`src/rtl/abc_scan_sequencer.sv`:
```
// abc_scan_sequencer: registered 3-bit {A,B,C} scan code generator for a 3-to-8 decoder.
// Steps up or down with a programmable dwell, in wrapping or one-shot mode, with load and stop.
module abc_scan_sequencer #(
  parameter int DWELL_W = 8
) (
  input  logic               clk,
  input  logic               rst_n,
  input  logic               start,
  input  logic               stop,
  input  logic               dir,
  input  logic               one_shot,
  input  logic [DWELL_W-1:0] dwell,
  input  logic               load,
  input  logic [2:0]         load_val,
  output logic               A,
  output logic               B,
  output logic               C,
  output logic               busy,
  output logic               step,
  output logic               wrap,
  output logic               done
);

  typedef enum logic {ST_IDLE, ST_RUN} state_t;

  state_t             r_state, w_state_nxt;
  logic [2:0]         r_code, w_code_nxt;
  logic [DWELL_W-1:0] r_cnt, w_cnt_nxt;
  logic [DWELL_W-1:0] r_dwell;
  logic               r_dir, r_one_shot;
  logic               r_step, r_wrap, r_done;
  logic               w_step_nxt, w_wrap_nxt, w_done_nxt;
  logic               w_start_ok, w_expire, w_terminal, w_running;

  assign w_start_ok = (r_state == ST_IDLE) && start && !stop;
  assign w_running  = (r_state == ST_RUN) && !stop && !load;
  assign w_expire   = (r_cnt == r_dwell);
  assign w_terminal = r_dir ? (r_code == 3'd0) : (r_code == 3'd7);

  // State register.
  // NOTE: sequential state uses non-blocking assignments so every flop samples pre-edge values.
  always_ff @(posedge clk or negedge rst_n) begin
    if (!rst_n) r_state <= ST_IDLE;
    else        r_state <= w_state_nxt;
  end

  // Next-state logic: stop dominates, a load keeps RUN alive, one-shot ends at terminal expiry.
  // NOTE: every combinational output gets a default first so no path can infer a latch.
  always_comb begin
    w_state_nxt = r_state;
    unique case (r_state)
      ST_IDLE: if (start && !stop) w_state_nxt = ST_RUN;
      ST_RUN: begin
        if (stop)
          w_state_nxt = ST_IDLE;
        else if (!load && w_expire && r_one_shot && w_terminal)
          w_state_nxt = ST_IDLE;
      end
      default: w_state_nxt = ST_IDLE;
    endcase
  end

  // Output logic: next code, dwell count and strobes, all registered below.
  always_comb begin
    w_code_nxt = r_code;
    w_cnt_nxt  = r_cnt;
    w_step_nxt = 1'b0;
    w_wrap_nxt = 1'b0;
    w_done_nxt = 1'b0;
    if (load) begin
      w_code_nxt = load_val;
      w_cnt_nxt  = '0;
    end
    if (w_start_ok || ((r_state == ST_RUN) && stop)) begin
      w_cnt_nxt = '0;
    end else if (w_running) begin
      if (!w_expire) begin
        w_cnt_nxt = r_cnt + DWELL_W'(1);
      end else begin
        w_cnt_nxt = '0;
        if (r_one_shot && w_terminal) begin
          w_done_nxt = 1'b1;
        end else begin
          w_code_nxt = r_dir ? r_code - 3'd1 : r_code + 3'd1;
          w_step_nxt = 1'b1;
          w_wrap_nxt = w_terminal;
        end
      end
    end
  end

  always_ff @(posedge clk or negedge rst_n) begin
    if (!rst_n) begin
      r_code     <= '0;
      r_cnt      <= '0;
      r_dwell    <= '0;
      r_dir      <= 1'b0;
      r_one_shot <= 1'b0;
      r_step     <= 1'b0;
      r_wrap     <= 1'b0;
      r_done     <= 1'b0;
    end else begin
      r_code <= w_code_nxt;
      r_cnt  <= w_cnt_nxt;
      r_step <= w_step_nxt;
      r_wrap <= w_wrap_nxt;
      r_done <= w_done_nxt;
      if (w_start_ok) begin
        r_dwell    <= dwell;
        r_dir      <= dir;
        r_one_shot <= one_shot;
      end
    end
  end

  assign {A, B, C} = r_code;
  assign busy      = (r_state == ST_RUN);
  assign step      = r_step;
  assign wrap      = r_wrap;
  assign done      = r_done;

endmodule

```
`config.mk`:
```
export PLATFORM = asap7
export DESIGN_NAME = abc_scan_sequencer
export DESIGN_NICKNAME = d
export VERILOG_FILES = /design/src/rtl/abc_scan_sequencer.sv
export SDC_FILE = /design/constraint.sdc
export NUM_CORES = 1
export LEC_CHECK = 0
export ABC_AREA = 1
export BUFFER_PORTS_ARGS = -buffer_cell BUFx2_ASAP7_75t_R
export CAP_MARGIN = 10
export CELL_PAD_IN_SITES_DETAIL_PLACEMENT = 1
export CELL_PAD_IN_SITES_GLOBAL_PLACEMENT = 2
export CORE_UTILIZATION = 36
export CORNER = TC
export CTS_BUF_LIST = BUFx8_ASAP7_75t_R
export DETAILED_ROUTE_END_ITERATION = 10
export GPL_ROUTABILITY_DRIVEN = 0
export PLACE_DENSITY = 0.78
export SETUP_SLACK_MARGIN = 30.0
export SLEW_MARGIN = 30
export SYNTH_ARGS = -nofsm -noshare
export SYNTH_HDL_FRONTEND = slang
export SYNTH_SLANG_ARGS = --single-unit
```
`constraint.sdc`:
```
# times in ps, capacitances in fF
create_clock -name clk -period 240 [get_ports clk]
set_clock_uncertainty 20 [all_clocks]
set_input_delay 24 -clock clk [delete_from_list [all_inputs] [get_ports clk]]
set_output_delay 24 -clock clk [all_outputs]
set_load 0.5 [all_outputs]
```
==> qor.txt, run 1 <==
Status - finished with violations
Failing checks - setup timing
Max-slew violation count - 0
Worst Setup Start Kind - flop
Lkg Pwr - 25.94 nW
Net count, final - 300
Syn Inst Count - 164
Routed WL per cell - 1.399 um
Final setup fails - 13
Area leader, netlist - DFFASRHQNx1
Fin crit period - 261.1 ps
Die X - 10.10 um
Global Route M4 Usage - 0.01541
Hold Vio Cnt, Final - 0
Final Worst Setup Slack - -21.14 ps
CTS sink cnt - 25
Crit path kind - reg2reg
Worst endpoint required time - 249 ps
CTS root buffer - BUFx8
RSZ-0062 raised after global routing - true
Syn avg cell area - 0.1439 um^2
Io pins - 25
# rows - 29
Max Clock Freq - 3829 MHz
Core area - 63.00 um^2
Post-synth top area share - 0.4015
DIE HEIGHT - 10.10 um
Max transition margin - 0.6473
Max Cap Viol - 0
Post-Syn Area - 23.61 um^2
Maximum vdd drop - 3.354 mV
Final period utilization - 1.088
Wire length on M3 - 252 um
Netlist cell types - 27
Ant. Diodes - 0
Via-per-instance ratio - 5.071
Power, Total - 0.3425 mW
Worst Path Max Fanout - 7
Drt initial violations - 13
Clk slew on worst S/H paths - 20 ps
DR vias - 1,714
GR Layer Usage M3 - 0.1373
Number of synthesis warnings - 1
Layout area overhead - 46.32%
Finished Layout Cells - 338
Die area - 101.9 um^2
M2 wire length - 184 um
CP endpoint kind - flop
Slowest stage delay, CP - 75 ps
Global-route wire length before repair - 800 um
Crit-path most repeated cell - AOI21x1
M4 routed WL - 24 um
GR Util M2 - 0.1291
Drt first pass iters - 2
Worst min path class - in2async
Global Route Usage Sum - 0.06158
P per Cell Area - 9915 mW/mm^2
Share of layout cells above drive strength 1 - 0.4571
Final Util - 0.5483
Routed Antenna Nets - 0
GRT Max-Usage Layer - M3
Buffers on Ports - 24
Largest net degree at the start of global routing - 26
Worst slew pin tran - 112.9 ps
Worst endpoint data arrival time - 270 ps
Worst-skew pair later-pin latency - 47 ps
Largest cells by area after synthesis - DFFASRHQNx1 40%, NOR2x1 10%, NAND2x1 7.4%, XOR2x2 6.1%, XNOR2x2 4.8%
CP max-delay cell - DFFASRHQNx1
CTS Buf Count - 3
Vias in the first global route - 1,822
Dpl cells - 293
Initial Utilization - 0.3747
CTS tree - built
H-Tree Depth - 1
Cell chain of the critical path - XNOR2x2 > NAND2x1 > NOR2x1 > AOI21x1 > AOI21x1 > OAI21x1
Overflow after GRT - 0
DP Wirelength - 353.5 um
Register area share after synthesis - 0.4015
Total Wirelength - 473 um
Drt drc - 0
Clock Path Buffers - 2
Setup slack after placement - -29.66 ps
Register bit total from synthesis - 25
-- per-layer routing --
layer / vias up / part of all wire
M1: 704 / -
M2: 946 / 0.39
M3: 49 / 0.53
M4: 15 / 0.051
M5: 0 / 0.023
M6: 0 / 0
M7: - / 0
-- flip-flops by register name, summed over array words and instances, names as in the netlist --
| signal | cells |
|---|---|
| r_dwell | 8 |
| r_one_shot | 1 |
| busy | 1 |
| step | 1 |
| r_code | 3 |
| r_cnt | 8 |
| wrap | 1 |
| r_dir | 1 |
| done | 1 |
-- cell type report --
| class | instances | area (um^2) |
|---|---|---|
| clock inverters | 1 | 0.08748 |
| flip-flops and latches | 25 | 9.477 |
| inverters | 20 | 0.9331 |
| clock buffers | 3 | 0.5249 |
| multi-input cells | 113 | 13.08 |
| fillers | 465 | 28.46 |
| repair buffers | 93 | 7.655 |
| tie cells | 25 | 1.094 |
| well taps | 58 | 1.691 |
-- power by group --
part / switching, mW / internal, mW
logic: 0.0606 / 0.0776
clock network: 0.0423 / 0.0449
registers: 0.0154 / 0.102
-- metrics by stage --
stage	setup TNS, ps	hold slack [ps]	area [um^2]
global placement	-196.6	27.54	30.05
CTS	-173.8	6.128	33.97
floorplan	-85.72	-17.16	24.65
global route	-291.2	8.024	34.54
detailed placement	-251.3	26.75	30.05
finish	-208.6	4.221	34.54
-- synthesized netlist by cell type --
master,n
AND2x2,5
AND3x1,4
AO21x1,12
AO22x1,3
AOI21x1,7
AOI22x1,1
BUFx2,2
BUFx3,1
BUFx4f,1
BUFx6f,1
DFFASRHQNx1,25
FAx1,1
INVx1,19
INVx2,1
NAND2x1,20
NAND3x1,3
NOR2x1,27
NOR2x2,1
NOR3x1,2
OA21x2,1
OAI21x1,2
OAI22x1,2
TIEHIx1,1
XNOR2x1,3
XNOR2x2,7
XOR2x1,3
XOR2x2,9
-- kinds of logic (layout without fill, tap and decap cells) --
kind of cell / count (synthesis) / count (layout) / share of synthesized area
AND/OR/NAND/NOR: 62 / 62 / 0.2477
AO/OA/AOI/OAI: 28 / 28 / 0.1285
flip-flops: 25 / 25 / 0.4015
buffers and inverters: 25 / 117 / 0.05868
XOR/XNOR: 22 / 22 / 0.1532
adder cells (fa/ha/maj): 1 / 1 / 0.008647
other: 1 / 25 / 0.001853
-- worst max-delay path: cells and delay by family (launching register included) --
family / cells / cell delay [ps]
compound gates: 3 / 74
xor+xnor: 1 / 43
flops: 1 / 75
simple gates: 2 / 30
-- path summary, 6_finish.rpt --
kind	from	endpoint	slack, ps	cells after the start
max	r_cnt[6]	r_cnt[7]	-21	6
min	rst_n	r_cnt[1]	4	3
max reg2reg	r_cnt[6]	r_cnt[7]	-21	6
min reg2reg	r_cnt[7]	r_cnt[7]	63	2
max in group asynchronous	rst_n	r_code[2]	172	3
min in group clk	stop	done	7	4
-- cells in the final DEF, fill, tap and decap left out --
cell type | netlist | layout
NAND3x1 | 3 | 2
NOR2x1 | 27 | 26
BUFx6f | 1 | 4
NOR3x1 | 2 | 1
NAND2x1 | 20 | 19
INVx2 | 1 | 4
AND3x1 | 4 | 4
BUFx8 | 0 | 3
XNOR2x1 | 3 | 3
DFFASRHQNx1 | 25 | 25
INVx4 | 0 | 1
AO22x1 | 3 | 3
XOR2x2 | 9 | 9
NAND3x2 | 0 | 1
BUFx3 | 1 | 40
AOI22x1 | 1 | 1
OAI21x1 | 2 | 2
INVx1 | 19 | 16
NOR3x2 | 0 | 1
XNOR2x2 | 7 | 7
FAx1 | 1 | 1
NOR2x2 | 1 | 2
XOR2x1 | 3 | 3
OA21x2 | 1 | 1
BUFx2 | 2 | 49
TIEHIx1 | 1 | 25
AND2x2 | 5 | 5
AOI21x1 | 7 | 7
OAI22x1 | 2 | 2
AO21x1 | 12 | 12
NAND2x2 | 0 | 1
-- timing repair --
item	CTS	global route
pin swaps	6	7
hold buffers	28	0
resized for setup	10	4
hold endpoints to repair	39	0
setup endpoints to repair	28	18
setup buffers	10	3
(Power assumes the default switching activity.)
==> run 2: changes to the inputs <==
- GPL_TIMING_DRIVEN: unset -> 0
- SETUP_SLACK_MARGIN: 30.0 -> 15.0
==> run 2 against run 1 <==
- the run still ends with setup timing unresolved
- setup slack better by 3.7 ps
- non-clock buffer count down 15
- hold slack worse by 3.4 ps
- first-iteration DRC count up 150%
- routed wire length up 1.9%
- via count down 1.8%
- critical path depth unchanged
- combinational power down 3%
- power down 2.1%
- final cell count down 4.4%
- critical endpoint unchanged
- largest cell class unchanged
- largest power group unchanged
==> qor.txt, run 2 (same netlist as run 1, synthesis figures left out) <==
Final Worst Setup Slack - -17.44 ps
M4 routed WL - 22 um
Clock Path Buffers - 2
# rows - 29
Overflow after GRT - 0
Internal power - 0.2196 mW
Drt initial violations - 32
Hold Vio Cnt, Final - 0
Largest net degree at the start of global routing - 26
CTS tree - built
Sw Ratio - 0.3446
Status - finished with violations
Post-layout instance area - 32.81 um^2
DR vias - 1,684
Worst endpoint data arrival time - 267 ps
Clk slew on worst S/H paths - 18 ps
Initial Utilization - 0.3747
Commonest non-fill, non-tap cell in the layout - BUFx2
Post-Place Cell Area - 28.10 um^2
Wire length on M3 - 255 um
P per Cell Area - 10,220 mW/mm^2
Worst slew pin tran - 110.1 ps
M2 wire length - 189 um
Failing checks - setup timing
CP endpoint kind - flop
Die X - 10.10 um
Max transition margin - 0.6560
Clock share of power - 0.250
Drt first pass iters - 2
Final period utilization - 1.073
DIE HEIGHT - 10.10 um
Cell chain of the critical path - XNOR2x2 > NAND2x1 > NOR2x1 > AOI21x1 > AOI21x1 > OAI21x1
Die area - 101.9 um^2
Global-route wire length before repair - 809 um
Max Cap Viol - 0
Total Wirelength - 482 um
CTS root buffer - BUFx8
Worst endpoint required time - 250 ps
Gate power share - 0.401
Worst min path class - in2reg
Slowest stage delay, CP - 70 ps
Setup slack after placement - -39.46 ps
Max-slew violation count - 0
Net count, final - 285
Vias in the first global route - 1,798
Worst-skew pair later-pin latency - 46 ps
Core area - 63.00 um^2
Crit path kind - reg2reg
Drt drc - 0
Ant. Diodes - 0
Routed WL per cell - 1.492 um
Biggest regs - r_cnt (8), r_dwell (8), r_code (3)
Maximum vdd drop - 3.785 mV
Fin crit period - 257.4 ps
CP max-delay cell - DFFASRHQNx1
Commonest non-fill, non-tap cells in the layout - 50 x BUFx2, 26 x NOR2x1, 25 x BUFx3, 25 x DFFASRHQNx1, 25 x TIEHIx1
DP Wirelength - 351.5 um
Final setup fails - 11
Share of layout cells above drive strength 1 - 0.4151
Lkg Pwr - 23.08 nW
Buffers on Ports - 24
Finished Layout Cells - 323
Routed Antenna Nets - 0
Sequential Power Share - 0.349
R2R setup slack - -17 ps
CTS Buf Count - 3
RSZ-0062 raised after global routing - true
Layout area overhead - 38.97%
Io pins - 25
Worst Setup Start Kind - flop
Via-per-instance ratio - 5.214
CTS sink cnt - 25
H-Tree Depth - 1
Crit-path most repeated cell - AOI21x1
Max Clock Freq - 3884 MHz
Dpl cells - 270
Psw - 0.1155 mW
Global Route Usage Sum - 0.06297
Worst Path Max Fanout - 7
Uppermost routed layer - M5
## run 2: timing repair
| item | 4_1_cts | 5_1_grt |
|---|---|---|
| setup buffers | 21 | 2 |
| resized for setup | 5 | 3 |
| pin swaps | 9 | 6 |
| setup endpoints to repair | 23 | 15 |
| hold buffers | 26 | 0 |
| hold endpoints to repair | 39 | 0 |
## run 2: worst paths after layout
check                      cells after the start         to     start
setup / recovery                               6   r_cnt[7]  r_cnt[6]
hold / removal                                 4  r_code[0]      load
setup reg to reg                               6   r_cnt[7]  r_cnt[6]
hold reg to reg                                2   r_cnt[2]  r_cnt[2]
max in group asynchronous                      3  r_code[1]     rst_n
min in group asynchronous                      3   r_cnt[0]     rst_n
## run 2: worst max-delay path: cells and delay by family, from the launching register on
family,cells,cell delay [ps]
simple gates,2,33
xor+xnor,1,42
compound gates,3,75
flops,1,70
## run 2: cell type report
cell class,instances,area (um^2)
clock buffers,3,0.5249
inverters,20,0.9331
flip-flops and latches,25,9.477
plain buffers,5,0.5978
tie cells,25,1.094
multi-input cells,113,12.76
well taps,58,1.691
clock inverters,1,0.05832
repair buffers,73,5.672
fillers,475,30.20
## run 2: power groups by stage
stage	combinational [mW]	sequential, mW	clock (mW)
6_report	0.134	0.117	0.0839
5_1_grt	0.142	0.118	0.0897
3_5_place_dp	0.101	0.122	0
4_1_cts	0.133	0.117	0.0859
3_3_place_gp	0.0992	0.122	0
2_1_floorplan	0.0846	0.120	0
## run 2: metal layers
metal | vias to the layer above | global-route usage
M6 | 0 | 0
M4 | 15 | 0.01582
M7 | - | 0
M5 | 0 | 0.01775
M2 | 942 | 0.1310
M1 | 675 | -
M3 | 52 | 0.1398
## run 2: stage by stage
stage	util	power (mW)	hold slack, ps	setup TNS [ps]
2_1_floorplan	-	0.2047	-17.16	-85.72
3_3_place_gp	0.4460	0.2210	25.94	-288.2
3_5_place_dp	0.4460	0.2236	26.63	-317.2
4_1_cts	0.5165	0.3354	0.2585	-144.6
5_1_grt	0.5207	0.3494	2.035	-243.1
6_report	0.5207	0.3352	0.7775	-138.8
==> run 3: changes to the inputs <==
- RECOVER_POWER: unset -> 25
- REMOVE_ABC_BUFFERS: unset -> 1
==> run 3 against run 2 <==
- the run still ends with setup timing unresolved
- maximum frequency fell by 3.5%
- sequential cell count did not move
- routed wire length rose by 1.5%
- critical path type unchanged
- highest routed layer unchanged
==> qor.txt, run 3 (same netlist as run 1, synthesis figures left out) <==
Commonest non-fill, non-tap cell in the layout - BUFx2
Slowest stage delay, CP - 76 ps
Io pins - 25
DR vias - 1,685
Net count, final - 285
Layout area overhead - 39.35%
Fin crit period - 266.8 ps
Internal power - 0.2136 mW
Total Wirelength - 489 um
Final setup fails - 14
Maximum vdd drop - 2.741 mV
Cell chain of the critical path - XNOR2x2 > NAND2x1 > NOR2x1 > AOI21x1 > AOI21x1 > OAI21x1
Overflow after GRT - 0
Via-per-instance ratio - 5.217
M4 routed WL - 28 um
Sw Ratio - 0.3478
Final Worst Setup Slack - -26.77 ps
Core area - 63.00 um^2
Drt drc - 0
CTS sink cnt - 25
Largest net degree at the start of global routing - 26
Clk slew on worst S/H paths - 18 ps
Psw - 0.1139 mW
Global-route wire length before repair - 767 um
Worst Setup Start Kind - flop
# rows - 29
CTS Buf Count - 3
M2 wire length - 186 um
Max Cap Viol - 0
CP endpoint kind - flop
DP Wirelength - 312.7 um
Final hold slack - 4.996 ps
Routed Antenna Nets - 0
CTS tree - built
RSZ-0062 raised after global routing - true
Worst slew pin tran - 111.6 ps
Worst-skew pair later-pin latency - 46 ps
Die area - 101.9 um^2
Gate power share - 0.385
Vias in the first global route - 1,732
Crit-path most repeated cell - AOI21x1
Max-slew violation count - 0
P per Cell Area - 9955 mW/mm^2
Wire length on M3 - 252 um
Max Clock Freq - 3749 MHz
Commonest non-fill, non-tap cells in the layout - 51 x BUFx2, 27 x NOR2x1, 25 x DFFASRHQNx1, 25 x TIEHIx1, 24 x BUFx3
Final period utilization - 1.112
Clock share of power - 0.253
Initial Utilization - 0.3747
Clock Path Buffers - 2
Ant. Diodes - 0
H-Tree Depth - 1
Crit path kind - reg2reg
Buffers on Ports - 24
Share of layout cells above drive strength 1 - 0.4113
Worst min path class - in2async
DIE HEIGHT - 10.10 um
Status - finished with violations
Routed WL per cell - 1.514 um
Drt initial violations - 31
Biggest regs - r_cnt (8), r_dwell (8), r_code (3)
CP max-delay cell - DFFASRHQNx1
Worst Path Max Fanout - 7
CTS root buffer - BUFx8
Power, Total - 0.3274 mW
TNS Setup - -252.9 ps
Worst endpoint required time - 250 ps
Die X - 10.10 um
Worst endpoint data arrival time - 277 ps
Lkg Pwr - 23.33 nW
Max transition margin - 0.6511
Global Route Usage Sum - 0.05932
Hold Vio Cnt, Final - 0
Fillers - 483
Sequential Power Share - 0.362
Failing checks - setup timing
Drt first pass iters - 2
-- run 3: final timing paths --
kind / from / cells after the start / to / slack [ps]
worst max-delay path: r_cnt[6] / 6 / r_cnt[7] / -27
worst min-delay path: rst_n / 3 / r_code[2] / 5
worst max register to register: r_cnt[6] / 6 / r_cnt[7] / -27
worst min register to register: r_cnt[2] / 2 / r_cnt[2] / 54
max in group asynchronous: rst_n / 3 / r_cnt[0] / 170
min in group clk: stop / 4 / done / 8
-- run 3: worst max-delay path: cells and delay by family (launching register included) --
kind / cells / cell delay, ps
flops: 1 / 76
xor+xnor: 1 / 43
simple gates: 2 / 32
compound gates: 3 / 77
-- run 3: final cells by class --
cell class | instances | area, um^2 | area share
Multi-Input combinational cell | 114 | 13.02 | 0.3958
Sequential cell | 25 | 9.477 | 0.2881
Timing Repair Buffer | 77 | 6.109 | 0.1857
Tap cell | 58 | 1.691 | 0.05142
Tie cell | 25 | 1.094 | 0.03324
Inverter | 20 | 0.9331 | 0.02837
Clock buffer | 3 | 0.5249 | 0.01596
Clock inverter | 1 | 0.04374 | 0.001330
-- run 3: per-layer routing --
metal / vias up / global-route usage / part of all wire
M1: 674 / - / -
M2: 933 / 0.1257 / 0.38
M3: 59 / 0.1276 / 0.52
M4: 19 / 0.01298 / 0.057
M5: 0 / 0.02156 / 0.043
M6: 0 / 0 / 0
M7: - / 0 / 0
-- run 3: power by group through the flow --
| stage | logic, mW | clock network [mW] | registers (mW) |
|---|---|---|---|
| 2_1_floorplan | 0.0816 | 0 | 0.121 |
| 5_1_grt | 0.133 | 0.0871 | 0.120 |
| 4_1_cts | 0.115 | 0.0849 | 0.119 |
| 6_report | 0.126 | 0.0828 | 0.118 |
| 3_5_place_dp | 0.0978 | 0 | 0.123 |
| 3_3_place_gp | 0.0962 | 0 | 0.123 |
-- run 3: repair_timing --
| action | in CTS | in global routing |
|---|---|---|
| pin swaps | 16 | 10 |
| resized for setup | 4 | 3 |
| setup buffers | 13 | 13 |
| hold endpoints to repair | 39 | 0 |
| endpoints found under the setup margin | 26 | 16 |
| hold buffers | 27 | 0 |
| cloned | 0 | 1 |
-- run 3: metrics by stage --
step	utilization	instances	worst slack [ps]	area (um^2)
finish	0.5221	323	-26.77	32.89
global route	0.5221	323	-34.56	32.89
CTS	0.5003	309	-33.04	31.52
detailed placement	0.4381	265	-89.89	27.60
global placement	0.4381	265	-87.80	27.60
floorplan	-	183	-59.83	24.16
